**config.mk**
```make
export PLATFORM = asap7
export DESIGN_NAME = updn_cnt_gen
export DESIGN_NICKNAME = d
export VERILOG_FILES = /design/src/rtl/updn_cnt_pkg.sv /design/src/rtl/updn_cnt_next.sv /design/src/rtl/updn_cnt_gen.sv
export SDC_FILE = /design/constraint.sdc
export NUM_CORES = 1
export LEC_CHECK = 0
export BUFFER_PORTS_ARGS = -buffer_cell BUFx2_ASAP7_75t_R
export CORE_MARGIN = 1
export CORE_UTILIZATION = 40
export CORNER = BC
export DETAILED_ROUTE_END_ITERATION = 8
export PLACE_DENSITY = 0.7
export SLEW_MARGIN = 20
export SYNTH_ARGS = -nofsm -noshare
export SYNTH_HDL_FRONTEND = slang
export SYNTH_SLANG_ARGS = --single-unit
```
**constraint.sdc**
```tcl
# times in ps, capacitances in fF
create_clock -name clk -period 230 [get_ports clk]
set_input_delay 69 -clock clk [delete_from_list [all_inputs] [get_ports clk]]
set_output_delay 69 -clock clk [all_outputs]
set_load 3 [all_outputs]
```
**src/rtl/updn_cnt_pkg.sv**
```systemverilog
// Shared encodings for the up/down counter generator: count modes and bounce FSM states.
package updn_cnt_pkg;

    typedef enum logic [1:0] {
        WRAP   = 2'b00,
        SAT    = 2'b01,
        BOUNCE = 2'b10,
        HOLD   = 2'b11
    } mode_e;

    typedef enum logic {
        UP   = 1'b0,
        DOWN = 1'b1
    } state_e;

endpackage

```
**src/rtl/updn_cnt_next.sv**
```systemverilog
// Combinational next count, next direction state and terminal-count event for updn_cnt_gen.
// Latency: none (pure logic); backpressure: none, en gates every step.
module updn_cnt_next
    import updn_cnt_pkg::*;
#(
    parameter int WIDTH = 4,
    parameter int MIN   = 0,
    parameter int MAX   = 15
) (
    input  logic [WIDTH-1:0] cnt_i,
    input  state_e           state_i,
    input  logic             en_i,
    input  logic             up_dn_i,
    input  mode_e            mode_i,
    input  logic             load_i,
    input  logic [WIDTH-1:0] load_val_i,
    output logic [WIDTH-1:0] cnt_o,
    output state_e           state_o,
    output logic             evt_o
);

    localparam logic [WIDTH-1:0] MIN_V = WIDTH'(MIN);
    localparam logic [WIDTH-1:0] MAX_V = WIDTH'(MAX);

    logic   at_max;
    logic   at_min;
    state_e cmd_dir;

    // Bounds are tested before stepping so the WIDTH-bit add/subtract never leaves [MIN,MAX].
    assign at_max  = (cnt_i >= MAX_V);
    assign at_min  = (cnt_i <= MIN_V);
    assign cmd_dir = up_dn_i ? DOWN : UP;

    always_comb begin
        cnt_o   = cnt_i;
        state_o = state_i;
        evt_o   = 1'b0;
        if (load_i) begin
            if (load_val_i < MIN_V) begin
                cnt_o = MIN_V;
            end else if (load_val_i > MAX_V) begin
                cnt_o = MAX_V;
            end else begin
                cnt_o = load_val_i;
            end
            if (mode_i != BOUNCE) begin
                state_o = cmd_dir;
            end
        end else if (en_i) begin
            if (mode_i != BOUNCE) begin
                state_o = cmd_dir;
            end
            unique case (mode_i)
                WRAP: begin
                    if (cmd_dir == UP) begin
                        cnt_o = at_max ? MIN_V : cnt_i + 1'b1;
                        evt_o = at_max;
                    end else begin
                        cnt_o = at_min ? MAX_V : cnt_i - 1'b1;
                        evt_o = at_min;
                    end
                end
                SAT: begin
                    if (cmd_dir == UP) begin
                        cnt_o = at_max ? MAX_V : cnt_i + 1'b1;
                        evt_o = at_max;
                    end else begin
                        cnt_o = at_min ? MIN_V : cnt_i - 1'b1;
                        evt_o = at_min;
                    end
                end
                BOUNCE: begin
                    if (state_i == UP) begin
                        if (at_max) begin
                            cnt_o   = MAX_V - 1'b1;
                            state_o = DOWN;
                            evt_o   = 1'b1;
                        end else begin
                            cnt_o = cnt_i + 1'b1;
                        end
                    end else begin
                        if (at_min) begin
                            cnt_o   = MIN_V + 1'b1;
                            state_o = UP;
                            evt_o   = 1'b1;
                        end else begin
                            cnt_o = cnt_i - 1'b1;
                        end
                    end
                end
                HOLD: begin
                    cnt_o = cnt_i;
                end
            endcase
        end
    end

endmodule

```
**src/rtl/updn_cnt_gen.sv**
```systemverilog
// Up/down counter with WRAP/SAT/BOUNCE/HOLD modes; tc pulse built only with UPDN_CNT_TC_EN.
// Latency: one register stage from inputs to cnt/dir/tc; backpressure: none, en gates stepping.
module updn_cnt_gen
    import updn_cnt_pkg::*;
#(
    parameter int WIDTH = 4,
    parameter int MIN   = 0,
    parameter int MAX   = 15
) (
    input  logic             clk,
    input  logic             rst_n,
    input  logic             en,
    input  logic             up_dn,
    input  logic [1:0]       mode,
    input  logic             load,
    input  logic [WIDTH-1:0] load_val,
    output logic [WIDTH-1:0] cnt,
    output logic             dir,
    output logic             tc
);

    generate
        if (MIN >= MAX || MAX > (1 << WIDTH) - 1) begin : g_bad_bounds
            $error("updn_cnt_gen: need MIN < MAX <= 2**WIDTH-1");
        end
    endgenerate

    logic [WIDTH-1:0] cnt_q, cnt_d;
    state_e           state_q, state_d;
    logic             tc_d;

    updn_cnt_next #(
        .WIDTH (WIDTH),
        .MIN   (MIN),
        .MAX   (MAX)
    ) u_next (
        .cnt_i      (cnt_q),
        .state_i    (state_q),
        .en_i       (en),
        .up_dn_i    (up_dn),
        .mode_i     (mode_e'(mode)),
        .load_i     (load),
        .load_val_i (load_val),
        .cnt_o      (cnt_d),
        .state_o    (state_d),
        .evt_o      (tc_d)
    );

    always_ff @(posedge clk or negedge rst_n) begin
        if (!rst_n) begin
            cnt_q   <= WIDTH'(MIN);
            state_q <= UP;
        end else begin
            cnt_q   <= cnt_d;
            state_q <= state_d;
        end
    end

    // Outside BOUNCE the state follows up_dn, so it doubles as the registered effective direction.
    assign cnt = cnt_q;
    assign dir = (state_q == DOWN);

`ifdef UPDN_CNT_TC_EN
    logic tc_q;

    always_ff @(posedge clk or negedge rst_n) begin
        if (!rst_n) begin
            tc_q <= 1'b0;
        end else begin
            tc_q <= tc_d;
        end
    end

    assign tc = tc_q;
`else
    logic unused_tc_d;

    assign unused_tc_d = tc_d;
    assign tc          = 1'b0;
`endif

endmodule

```
; Yosys cells after proc, flatten, opt, wreduce, memory -nomap -nowiden
; Index checks and enable logic that the tools add are counted.
[classes]
magnitude_cmp = 2
n_reduce_logical = 3
add_sub_neg = 2
n_mux = 20
n_eq_ne = 5
[op_table]
columns = operator, n
row1 = 4-bit two-way mux, 11
row2 = 4-bit case mux with 3 select lines, 1
row3 = 1-bit two-way mux, 8
row4 = "4-bit by 1-bit adder with 4-bit output, second input constant", 1
row5 = "2-bit equality test, second input constant", 2
row6 = "4-bit greater-or-equal comparator, second input constant", 1
row7 = "4-bit by 1-bit <= comparator with 1-bit output, second input constant", 1
row8 = "2-bit != test, second input constant", 2
row9 = "4-bit by 1-bit subtractor with 4-bit output, second input constant", 1
row10 = "2-bit by 1-bit equality test with 1-bit output, second input constant", 1
row11 = 2-bit logical NOT, 1
row12 = 2-bit AND reduction, 1
row13 = 2-bit nonzero test, 1
[totals]
in_bits = 11
reg_bits = 5

; Longest topological paths before layout
; Gate-level depths: netlist (run 1).
[depth]
depth_word = 7
depth_mapped = 6

; Modules after synthesis
; Synthesis (run 1) repeated with hierarchy kept, for this count alone.
[hier_totals]
hier_cells = 92
hier_area_um2 = 10.235
[by_module_without_submodules]
columns = module, n_inst, area_each_um2, seq_area_each_um2, cells_per_inst
row1 = updn_cnt_next, 1, 7.815, 0.000, 79
row2 = updn_cnt_gen, 1, 2.420, 1.895, 13

; Least setup slack after synthesis (run 1)
; Ideal clock, no wire load.
[synth_path]
path_kind = reg2reg
from = reg cnt_q[1] (netlist: cnt[1])
to = reg cnt_q[2] (netlist: cnt[2])
t_required_ps = 215.3
setup_time_ps = 14.7
slack_ps = 47.3
arrival_time_ps = 168.0
path_stages_with_launch = 7
period_less_slack_ps = 182.7
path_buffers = 1
path_cell_list = DFFASRHQNx1 BUFx12f NAND3x2 OA21x2 AO222x2 AND3x1 OA31x2
[synth_between]
elab_chain_cells = 6
word_cells_on_any_way = 16
cone_classes = add/sub (2) / order compare (2) / mux (12)
[synth_lines]
columns = item, line_no
row1 = from (decl), updn_cnt_gen.sv:28  ; logic [WIDTH-1:0] cnt_q, cnt_d;
row2 = from (signal assigned), updn_cnt_gen.sv:51  ; cnt_q <= WIDTH'(MIN);
row3 = from (signal assigned), updn_cnt_gen.sv:54  ; cnt_q <= cnt_d;
row4 = "4-bit by 1-bit adder with 4-bit output, or another cell as far along", "updn_cnt_next.sv:56, updn_cnt_next.sv:65, updn_cnt_next.sv:79"
row5 = "4-bit two-way mux, or another cell as far along", updn_cnt_next.sv:56  ; cnt_o = at_max ? MIN_V : cnt_i + 1'b1;
row6 = 4-bit two-way mux (on tied branches), "updn_cnt_next.sv:55, updn_cnt_next.sv:64, updn_cnt_next.sv:73"
row7 = 4-bit case mux with 3 select lines *, updn_cnt_next.sv:53  ; unique case (mode_i)
row8 = 4-bit two-way mux *, updn_cnt_next.sv:49  ; end else if (en_i) begin
row9 = 4-bit two-way mux *, updn_cnt_next.sv:38  ; if (load_i) begin
; Every way passes the cells marked *; elsewhere a longest branch is shown, timed or not. The select of a mux whose other input is x is not followed.
; A chain may end at the register's enable or synchronous reset.

; Worst setup path after layout (run 1)
[layout_path]
from = reg cnt_q[0] (netlist: cnt[0])
to = out cnt[0]
[layout_rtl]
columns = item, line_no
row1 = to (decl), updn_cnt_gen.sv:17  ; output logic [WIDTH-1:0] cnt,
; No word-level cell between the ends.

==> metrics.md, run 1 <==
| Metric | Value |
|---|---|
| Largest net degree at the start of global routing | `16` |
| CP Max Fanout | `10` |
| Peak VDD IR | `5.98 mV` |
| Finished Layout Cells | `154` |
| Die width | `7.42 µm` |
| Clock power share | `18.3%` |
| DP Cell Count | `150` |
| Die footprint | `55.0 µm²` |
| Post-synthesis adder-cell area fraction | `0%` |
| Post-route setup TNS | `0 ps` |
| #FFs+latches synth | `5` |
| Synth warnings | `1` |
| DRT Pass-1 Iters | `4` |
| Number of global-route vias before repair | `904` |
| Post-synthesis cell type count | `34` |
| Least-Margin Pin Slew | `80.6 ps` |
| Static Leakage | `7.45 nW` |
| Main flop type after synthesis | `DFFASRHQNx1` |
| Syn Area/Cell | `0.121 µm²` |
| Drt via density | `6.25` |
| Total power | `0.199 mW` |
| Reg power frac | `21.3%` |
| Area delta synth->final | `16.9%` |
| CTS resizes | `0` |
| Max Cap Violations | `0` |
| Simple-Gate Fraction of Synth Area | `24.7%` |
| DRC Markers | `0` |
| Area post-placement | `13.4 µm²` |
| Critical Path AT | `153 ps` |
| Fin. max-slew vios | `0` |
| Clk Latency, worst-skew pair | `26 ps` |
| Sw Ratio | `41.0%` |
| Routability Congestion | `0.473` |
| Gate power share | `60.4%` |
| Routed Antenna Nets | `0` |
| # nets final | `128` |
| H-tree depth | `1` |
| Finished Cell Area | `13.7 µm²` |
| Run status | `completed` |
| Clock sinks | `5` |
| XOR/XNOR Fraction of Synth Area | `7.08%` |
| Ant diodes | `0` |
| Most frequent cells after synthesis | `AND3x1 (7), INVx1 (7), OR2x2 (7)` |
| Post-synthesis compound-gate area fraction | `37.6%` |
| Rel. slew slack | `74.8%` |
| Gr usage total | `5.41%` |
| Cell internal pwr | `0.117 mW` |
| CP Capture Type | `output pin` |
| Routed length on M2 | `91 µm` |
| Fraction of layout instances using a drive strength above 1 | `45.7%` |
| Cell Area, Synth | `11.7 µm²` |
| PD cells | `14,500 nW/µm²` |
| Num CTS Buffers | `3` |
| Post-synth ARST share | `100%` |
| Setup Viol. Count Final | `0` |
| Initial DRC Count | `13` |
| Reg-to-reg endpoint | `cnt[2]` |
| Drt wl/cell | `1.53 µm` |
| Setup crit start kind | `register` |
| Post-synth top area share | `16.1%` |
| Tmin final | `222 ps` |
| Row cnt | `19` |
| Detailed-route wire length | `235 µm` |
| Final hold vios | `0` |
| NetSw | `0.0816 mW` |
| Register area share after synthesis | `16.1%` |
| Syn Inst Count | `97` |
| CTS max path bufs | `2` |
| Combinational family with the most area after synthesis | `compound AO/OA/AOI/OAI gates` |
| Routed via count | `962` |
| Hold buffers post-CTS | `0` |
| Dominant cell type by area after synthesis | `DFFASRHQNx1` |
| DP Wirelength | `188 µm` |
| Detail Route M4 WL | `20 µm` |
| Fmax | `4500 MHz` |
| Hold Crit Class | `in2async` |
| M3 WL | `111 µm` |
| PortBufs | `15` |
| CTS root buffer | `BUFx2` |
| First-pass GRT wire length | `403 µm` |
| Ranking of synthesized cells by area | `DFFASRHQNx1 (16%), AOI21x1 (6.0%), AND3x1 (5.2%)` |
| Critical Path Start | `cnt[0]` |
| Worst r2r path cells | `5` |
| Crit path required time | `161 ps` |
| CTS tree | `built` |
| Clk slew on worst S/H paths | `9 ps` |
| WS Path Type | `reg2out` |
| Worst r2r src | `cnt[0]` |
| Post-CTS Setup Bufs | `0` |
| DIE HEIGHT | `7.42 µm` |
| Clock skew | `1.06 ps` |
| Top Ports | `17` |
| Final Util | `50.0%` |
| Starting Density | `42.8%` |
| R2R Setup Slk | `27 ps` |
| Total congestion overflow | `0` |
| Core box area | `27.4 µm²` |
| RSZ-0062 raised after global routing | `false` |
| Fin crit share | `96.6%` |
[state kept, by name (all words and copies together) (netlist names)]
register,count
dir,1
cnt,4
[metrics by stage]
stage | setup WS, ps | hold slack [ps]
global placement | 21.9 | 60.4
floorplan | 47.3 | 52.1
global route | 1.38 | 35.7
finish | 7.84 | 37.0
CTS | 7.65 | 36.7
detailed placement | 18.9 | 59.7
[logic make-up (layout without fill, tap and decap cells)]
family,after synthesis,in the layout
XOR/XNOR,5,5
other,2,6
AND/OR/NAND/NOR,30,30
AO/OA/AOI/OAI,36,36
flip-flops,5,5
buffers and inverters,19,34
[per-layer routing]
metal | share of wire [%] | vias to the layer above | global-route usage (%)
M6 | 0 | 0 | 0
M7 | 0 | - | 0
M5 | 4.7 | 0 | 2.29
M1 | - | 368 | -
M3 | 47 | 61 | 10.3
M4 | 8.5 | 15 | 1.45
M2 | 39 | 518 | 12.4
[worst max-delay path by stage]
stage                     slack, ps     end  cells past startpoint
after floorplan                  47  cnt[2]                      6
final                             8  cnt[0]                      2
after global placement           22  cnt[2]                      6
after detailed placement         19  cnt[2]                      6
after global routing              1  cnt[0]                      2
after CTS                         8  cnt[0]                      2
[critical path, cell delays in order (launching register included)]
cell and delay, ps:
DFFASRHQNx1 72, INVx1 29, BUFx2 23
[final cells by class]
| cell class | instances | area (µm²) |
|---|---|---|
| clock buffer | 4 | 0.292 |
| fill | 170 | 13.7 |
| inverter | 10 | 0.481 |
| multi-input combinational | 71 | 8.15 |
| sequential | 5 | 1.90 |
| tap | 38 | 1.11 |
| tie | 6 | 0.262 |
| timing repair buffer | 20 | 1.53 |
[power groups by stage]
stage / logic [mW] / registers, mW / clock network [mW]
2_1_floorplan: 0.113 / 0.0385 / 0
6_report: 0.120 / 0.0425 / 0.0364
5_1_grt: 0.125 / 0.0432 / 0.0388
4_1_cts: 0.120 / 0.0426 / 0.0372
3_5_place_dp: 0.120 / 0.0427 / 0
3_3_place_gp: 0.119 / 0.0431 / 0
[layout by cell type (no fill, tap or decap), types with 2 or more instances in the layout]
cell type and instances:
NOR2x1 4, BUFx3 5, OA31x2 2, NAND2x1 4, OR3x1 3, DFFASRHQNx1 5
OA211x2 4, AO21x1 6, XNOR2x1 2, INVx2 3, INVx1 7, OA21x2 5
OR2x2 7, AND3x1 7, AOI22x1 4, AOI21x1 6, BUFx2 19, AO221x1 2
OAI21x1 4, XNOR2x2 2, TIEHIx1 5
Power figures use the tool's default switching activity.
==> run 2: changes to the inputs <==
CORE_UTILIZATION = 55   (was 40)
PLACE_DENSITY = 0.88   (was 0.7)
==> metrics.md, run 2 (synthesized netlist as in run 1, its figures left out) <==
| Metric | Value |
|---|---|
| Clk Latency, worst-skew pair | `26 ps (about the same)` |
| Hold Crit Class | `in2async` |
| Core box area | `19.8 µm² (-28%)` |
| Peak VDD IR | `5.18 mV (-13%)` |
| DRT Pass-1 Iters | `2 (-2)` |
| Final Util | `67.4% (+17 points)` |
| Fin. max-slew vios | `0 (unchanged)` |
| WS Path Type | `reg2out` |
| Fraction of layout instances using a drive strength above 1 | `44.7% (-0.95 points)` |
| Routed via count | `937 (-2.6%)` |
| Ant diodes | `0 (unchanged)` |
| CTS root buffer | `BUFx2` |
| PortBufs | `15 (unchanged)` |
| CP Capture Type | `output pin` |
| Max Cap Violations | `0 (unchanged)` |
| Fillers | `135 (-21%)` |
| DP Wirelength | `178 µm (-5.0%)` |
| RSZ-0062 raised after global routing | `false` |
| Drt wl/cell | `1.52 µm (-0.36%)` |
| Total power | `0.195 mW (-1.8%)` |
| First-pass GRT wire length | `364 µm (-9.7%)` |
| Crit path required time | `161 ps (about the same)` |
| Rel. slew slack | `76.4% (+1.6 points)` |
| Worst slack, placed | `19.7 ps (+0.720 ps)` |
| DRC Markers | `0 (unchanged)` |
| DIE HEIGHT | `6.62 µm (-11%)` |
| Drt via density | `6.42 (+2.7%)` |
| Fin crit share | `92.6% (-4.0 points)` |
| Hold buffers post-CTS | `0 (unchanged)` |
| Largest net degree at the start of global routing | `16 (unchanged)` |
| CTS tree | `built` |
| Run status | `completed` |
| # nets final | `126 (-1.6%)` |
| Final hold vios | `0 (unchanged)` |
| Tmin final | `213 ps (-9.23 ps)` |
| CTS max path bufs | `2 (unchanged)` |
| Fmax | `4700 MHz (+4.3%)` |
| Static Leakage | `7.32 nW (-1.7%)` |
| CTS resizes | `0 (unchanged)` |
| Setup crit start kind | `register` |
| Commonest non-fill, non-tap cell in the layout | `BUFx2` |
| Finished Layout Cells | `146 (-5.2%)` |
| Routability Congestion | `0.488 (+3.2%)` |
| Die width | `6.62 µm (-11%)` |
| Routed Antenna Nets | `0 (unchanged)` |
| Most frequent cells in the layout | `BUFx2 (19), INVx1 (7), OR2x2 (7), AND3x1 (7)` |
| Starting Density | `59.2% (+16 points)` |
| Critical Path AT | `144 ps (-9 ps)` |
| Worst setup margin | `17.1 ps (+9.23 ps)` |
| Gr usage total | `6.58% (+1.2 points)` |
| Clk slew on worst S/H paths | `9 ps (about the same)` |
| Total congestion overflow | `0 (unchanged)` |
| Number of global-route vias before repair | `893 (-1.2%)` |
| Area delta synth->final | `13.9%` |
| Setup Viol. Count Final | `0 (unchanged)` |
| Post-CTS Setup Bufs | `0 (unchanged)` |
| Flip-flop count of the largest register after layout | `4 (unchanged)` |
| Least-Margin Pin Slew | `75.4 ps (-5.17 ps)` |
| H-tree depth | `1 (unchanged)` |
| Clock skew | `0.988 ps (-0.0757 ps)` |
| Row cnt | `16 (-3)` |
| Initial DRC Count | `33 (+20)` |
| Clock sinks | `5 (unchanged)` |
| CP Max Fanout | `11 (+1)` |
| Post-route setup TNS | `0 ps (unchanged)` |
| Top Ports | `17 (unchanged)` |
| Die footprint | `43.8 µm² (-20%)` |
| Num CTS Buffers | `3 (unchanged)` |
| Detailed-route wire length | `222 µm (-5.5%)` |
| DP Cell Count | `142 (-5.3%)` |
| PD cells | `14,600 nW/µm² (+0.73%)` |
-- run 2: cell count changes in the layout (fill, tap and decap cells not counted), sizes merged --
cell / before / now
BUF: 24 / 22
-- run 2: final timing paths --
kind	startpoint	to	slack, ps	cells past startpoint
min in group clk	load_val[3]	cnt[3]	54	3
min reg2reg	cnt[0]	cnt[0]	57	2
max	cnt[2]	cnt[2]	17	2
min	rst_n	cnt[2]	37	1
max reg2reg	cnt[2]	cnt[3]	35	5
max in group asynchronous	rst_n	cnt[3]	182	1
-- run 2: power breakdown --
part           total [mW]  leakage, nW  switching, mW  internal [mW]
Sequential         0.0401        0.601        0.00669         0.0334
Clock              0.0359        0.174         0.0131         0.0228
Combinational       0.119         6.54         0.0606         0.0588
Total               0.195         7.32         0.0805          0.115
-- run 2: final cells by class --
type                       instances  area [µm²]  area share, %
clock buffer                       4       0.292           2.18
multi-input combinational         71        8.15           61.0
inverter                          10       0.481           3.60
sequential                         5        1.90           14.2
tap                               32       0.933           6.98
timing repair buffer              18        1.36           10.1
tie                                6       0.262           1.96
-- run 2: routing by layer --
metal | vias to the layer above | global-route usage [%] | wire length [µm]
M3 | 61 | 14.2 | 116
M6 | 0 | 0 | 0
M2 | 497 | 12.9 | 73
M4 | 12 | 1.37 | 21
M5 | 0 | 3.41 | 11
M7 | - | 0 | 0
M1 | 367 | - | -
-- run 2: worst max-delay path, stage by stage, from the launching register on --
cell         delay, ps
DFFASRHQNx1         70
INVx2               23
BUFx2               22
-- run 2: stage by stage --
| stage | area (µm²) | hold slack, ps |
|---|---|---|
| floorplan | 11.9 | 52.1 |
| global placement | 13.1 | 56.7 |
| detailed placement | 13.1 | 57.4 |
| CTS | 13.4 | 36.8 |
| global route | 13.4 | 36.0 |
| finish | 13.4 | 37.3 |
==> run 3: changes to the inputs <==
RECOVER_POWER = 100   (was not set)
REMOVE_ABC_BUFFERS = 1   (was not set)
==> metrics.md, run 3 (synthesized netlist as in run 1, its figures left out) <==
| Metric | Value |
|---|---|
| Sw Ratio | `41.5% (+0.29 points)` |
| Drt via density | `6.50 (+1.3%)` |
| Fmax | `4570 MHz (-2.7%)` |
| Gate power share | `61.0% (about the same)` |
| Setup Viol. Count Final | `0 (unchanged)` |
| CTS resizes | `0 (unchanged)` |
| Num CTS Buffers | `3 (unchanged)` |
| Least-Margin Pin Slew | `65.7 ps (-9.76 ps)` |
| Detailed-route wire length | `231 µm (+4.1%)` |
| Worst hold slack | `36.6 ps (-0.632 ps)` |
| Clk Latency, worst-skew pair | `27 ps (about the same)` |
| CP Capture Type | `output pin` |
| NetSw | `0.0818 mW (+1.6%)` |
| CTS root buffer | `BUFx2` |
| Worst slack, placed | `18.8 ps (-0.861 ps)` |
| RSZ-0062 raised after global routing | `false` |
| DP Wirelength | `183 µm (+2.8%)` |
| Post-CTS Setup Bufs | `0 (unchanged)` |
| Most frequent cells in the layout | `BUFx2 (23), INVx1 (10), OR2x2 (7), AND3x1 (7)` |
| Starting Density | `59.2% (unchanged)` |
| Reg power frac | `20.3% (-0.2 points)` |
| Drt wl/cell | `1.56 µm (+2.6%)` |
| CP cell instances | `BUFx2 > INVx1 > BUFx2` |
| Hold Crit Class | `in2async` |
| Static Leakage | `7.30 nW (-0.17%)` |
| Reg area | `1.90 µm² (unchanged)` |
| Commonest non-fill, non-tap cell in the layout | `BUFx2` |
| Routability Congestion | `0.489 (+0.31%)` |
| Final hold vios | `0 (unchanged)` |
| Worst setup margin | `11.2 ps (-5.82 ps)` |
| Clock skew | `0.986 ps (-0.00169 ps)` |
| Area delta synth->final | `14.5%` |
| Flip-flop count of the largest register after layout | `4 (unchanged)` |
| DIE HEIGHT | `6.62 µm (unchanged)` |
| Number of global-route vias before repair | `877 (-1.8%)` |
| Hold buffers post-CTS | `0 (unchanged)` |
| CP Max Fanout | `8 (-3)` |
| Tmin final | `219 ps (+5.82 ps)` |
| # nets final | `128 (+1.6%)` |
| R2R Setup Slk | `28 ps (-7 ps)` |
| Top Ports | `17 (unchanged)` |
| WS Path Type | `reg2out` |
| Ant diodes | `0 (unchanged)` |
| First-pass GRT wire length | `393 µm (+8.0%)` |
| Core box area | `19.8 µm² (unchanged)` |
| Routed via count | `962 (+2.7%)` |
| Gr usage total | `7.05% (+0.48 points)` |
| Worst r2r path cells | `6 (+1)` |
| DRT Pass-1 Iters | `2 (unchanged)` |
| Fin. max-slew vios | `0 (unchanged)` |
| Clock power share | `18.7% (+0.3 points)` |
| Crit path required time | `161 ps (about the same)` |
| Multi-input logic area | `8.15 µm² (unchanged)` |
| CP peak stage delay | `65 ps (-4 ps)` |
| Peak VDD IR | `4.45 mV (-14%)` |
| Fin crit share | `95.1% (+2.5 points)` |
| Most used cell, CP | `BUFx2` |
| PD cells | `14,700 nW/µm² (+0.38%)` |
| Largest net degree at the start of global routing | `14 (-2)` |
| Cell internal pwr | `0.115 mW (+0.42%)` |
| Setup crit start kind | `register` |
| Slowest CP cell | `DFFASRHQNx1` |
| Total congestion overflow | `0 (unchanged)` |
| Fillers | `117 (-13%)` |
| Die footprint | `43.8 µm² (unchanged)` |
| PortBufs | `15 (unchanged)` |
| Rel. slew slack | `79.5% (+3.1 points)` |
| Post-route setup TNS | `0 ps (unchanged)` |
| Routed Antenna Nets | `0 (unchanged)` |
| DRC Markers | `0 (unchanged)` |
| Clk slew on worst S/H paths | `9 ps (about the same)` |
| Fraction of layout instances using a drive strength above 1 | `43.1% (-1.6 points)` |
| Die width | `6.62 µm (unchanged)` |
| Max Cap Violations | `0 (unchanged)` |
| Clock sinks | `5 (unchanged)` |
| H-tree depth | `1 (unchanged)` |
| Critical Path AT | `150 ps (+6 ps)` |
| Initial DRC Count | `14 (-58%)` |
| CTS max path bufs | `2 (unchanged)` |
| CTS tree | `built` |
| Row cnt | `16 (unchanged)` |
| Run status | `completed` |
[run 3: cell count changes in the layout (fill, tap and decap cells not counted), sizes merged]
cell  change
BUF       +2
[run 3: routing by layer]
metal	vias to the layer above	part of all wire [%]	wire length, µm	global-route usage, %
M7	-	0	0	0
M6	0	0	0	0
M5	2	3.5	8	2.61
M4	11	9.5	22	2.06
M3	73	52	119	14.3
M2	508	35	80	15.3
M1	368	-	-	-
[run 3: final timing paths]
check	from	end
max	cnt[1]	cnt[1]
min	rst_n	dir
max reg2reg	cnt[1]	cnt[1]
min reg2reg	cnt[0]	cnt[0]
max in group asynchronous	rst_n	cnt[3]
min in group clk	load_val[3]	cnt[3]
[run 3: per-stage QoR]
step                      cells  area, µm²  power, mW  utilization, %
after floorplan              92       10.8      0.135               -
after global placement      144       13.3      0.161            66.8
after detailed placement    144       13.3      0.162            66.8
after CTS                   148       13.5      0.199            68.3
after global routing        148       13.4      0.204            67.8
final                       148       13.4      0.197            67.8
[run 3: cell type report]
cell class / count / area share [%]
clock buffer: 4 / 2.17
inverter: 10 / 3.25
timing repair buffer: 20 / 11.0
tap: 32 / 6.94
tie: 6 / 1.95
multi-input combinational: 71 / 60.6
sequential: 5 / 14.1
[run 3: power groups by stage]
stage / clock [mW] / combinational (mW) / sequential [mW]
after floorplan: 0 / 0.0839 / 0.0507
after global placement: 0 / 0.120 / 0.0410
after detailed placement: 0 / 0.121 / 0.0410
after CTS: 0.0370 / 0.122 / 0.0406
after global routing: 0.0389 / 0.125 / 0.0402
final: 0.0369 / 0.120 / 0.0400
[run 3: critical path: cells and delay by family (launching register included)]
family,cells,cell delay [ps]
flip-flops,1,65
buffers and inverters,3,56
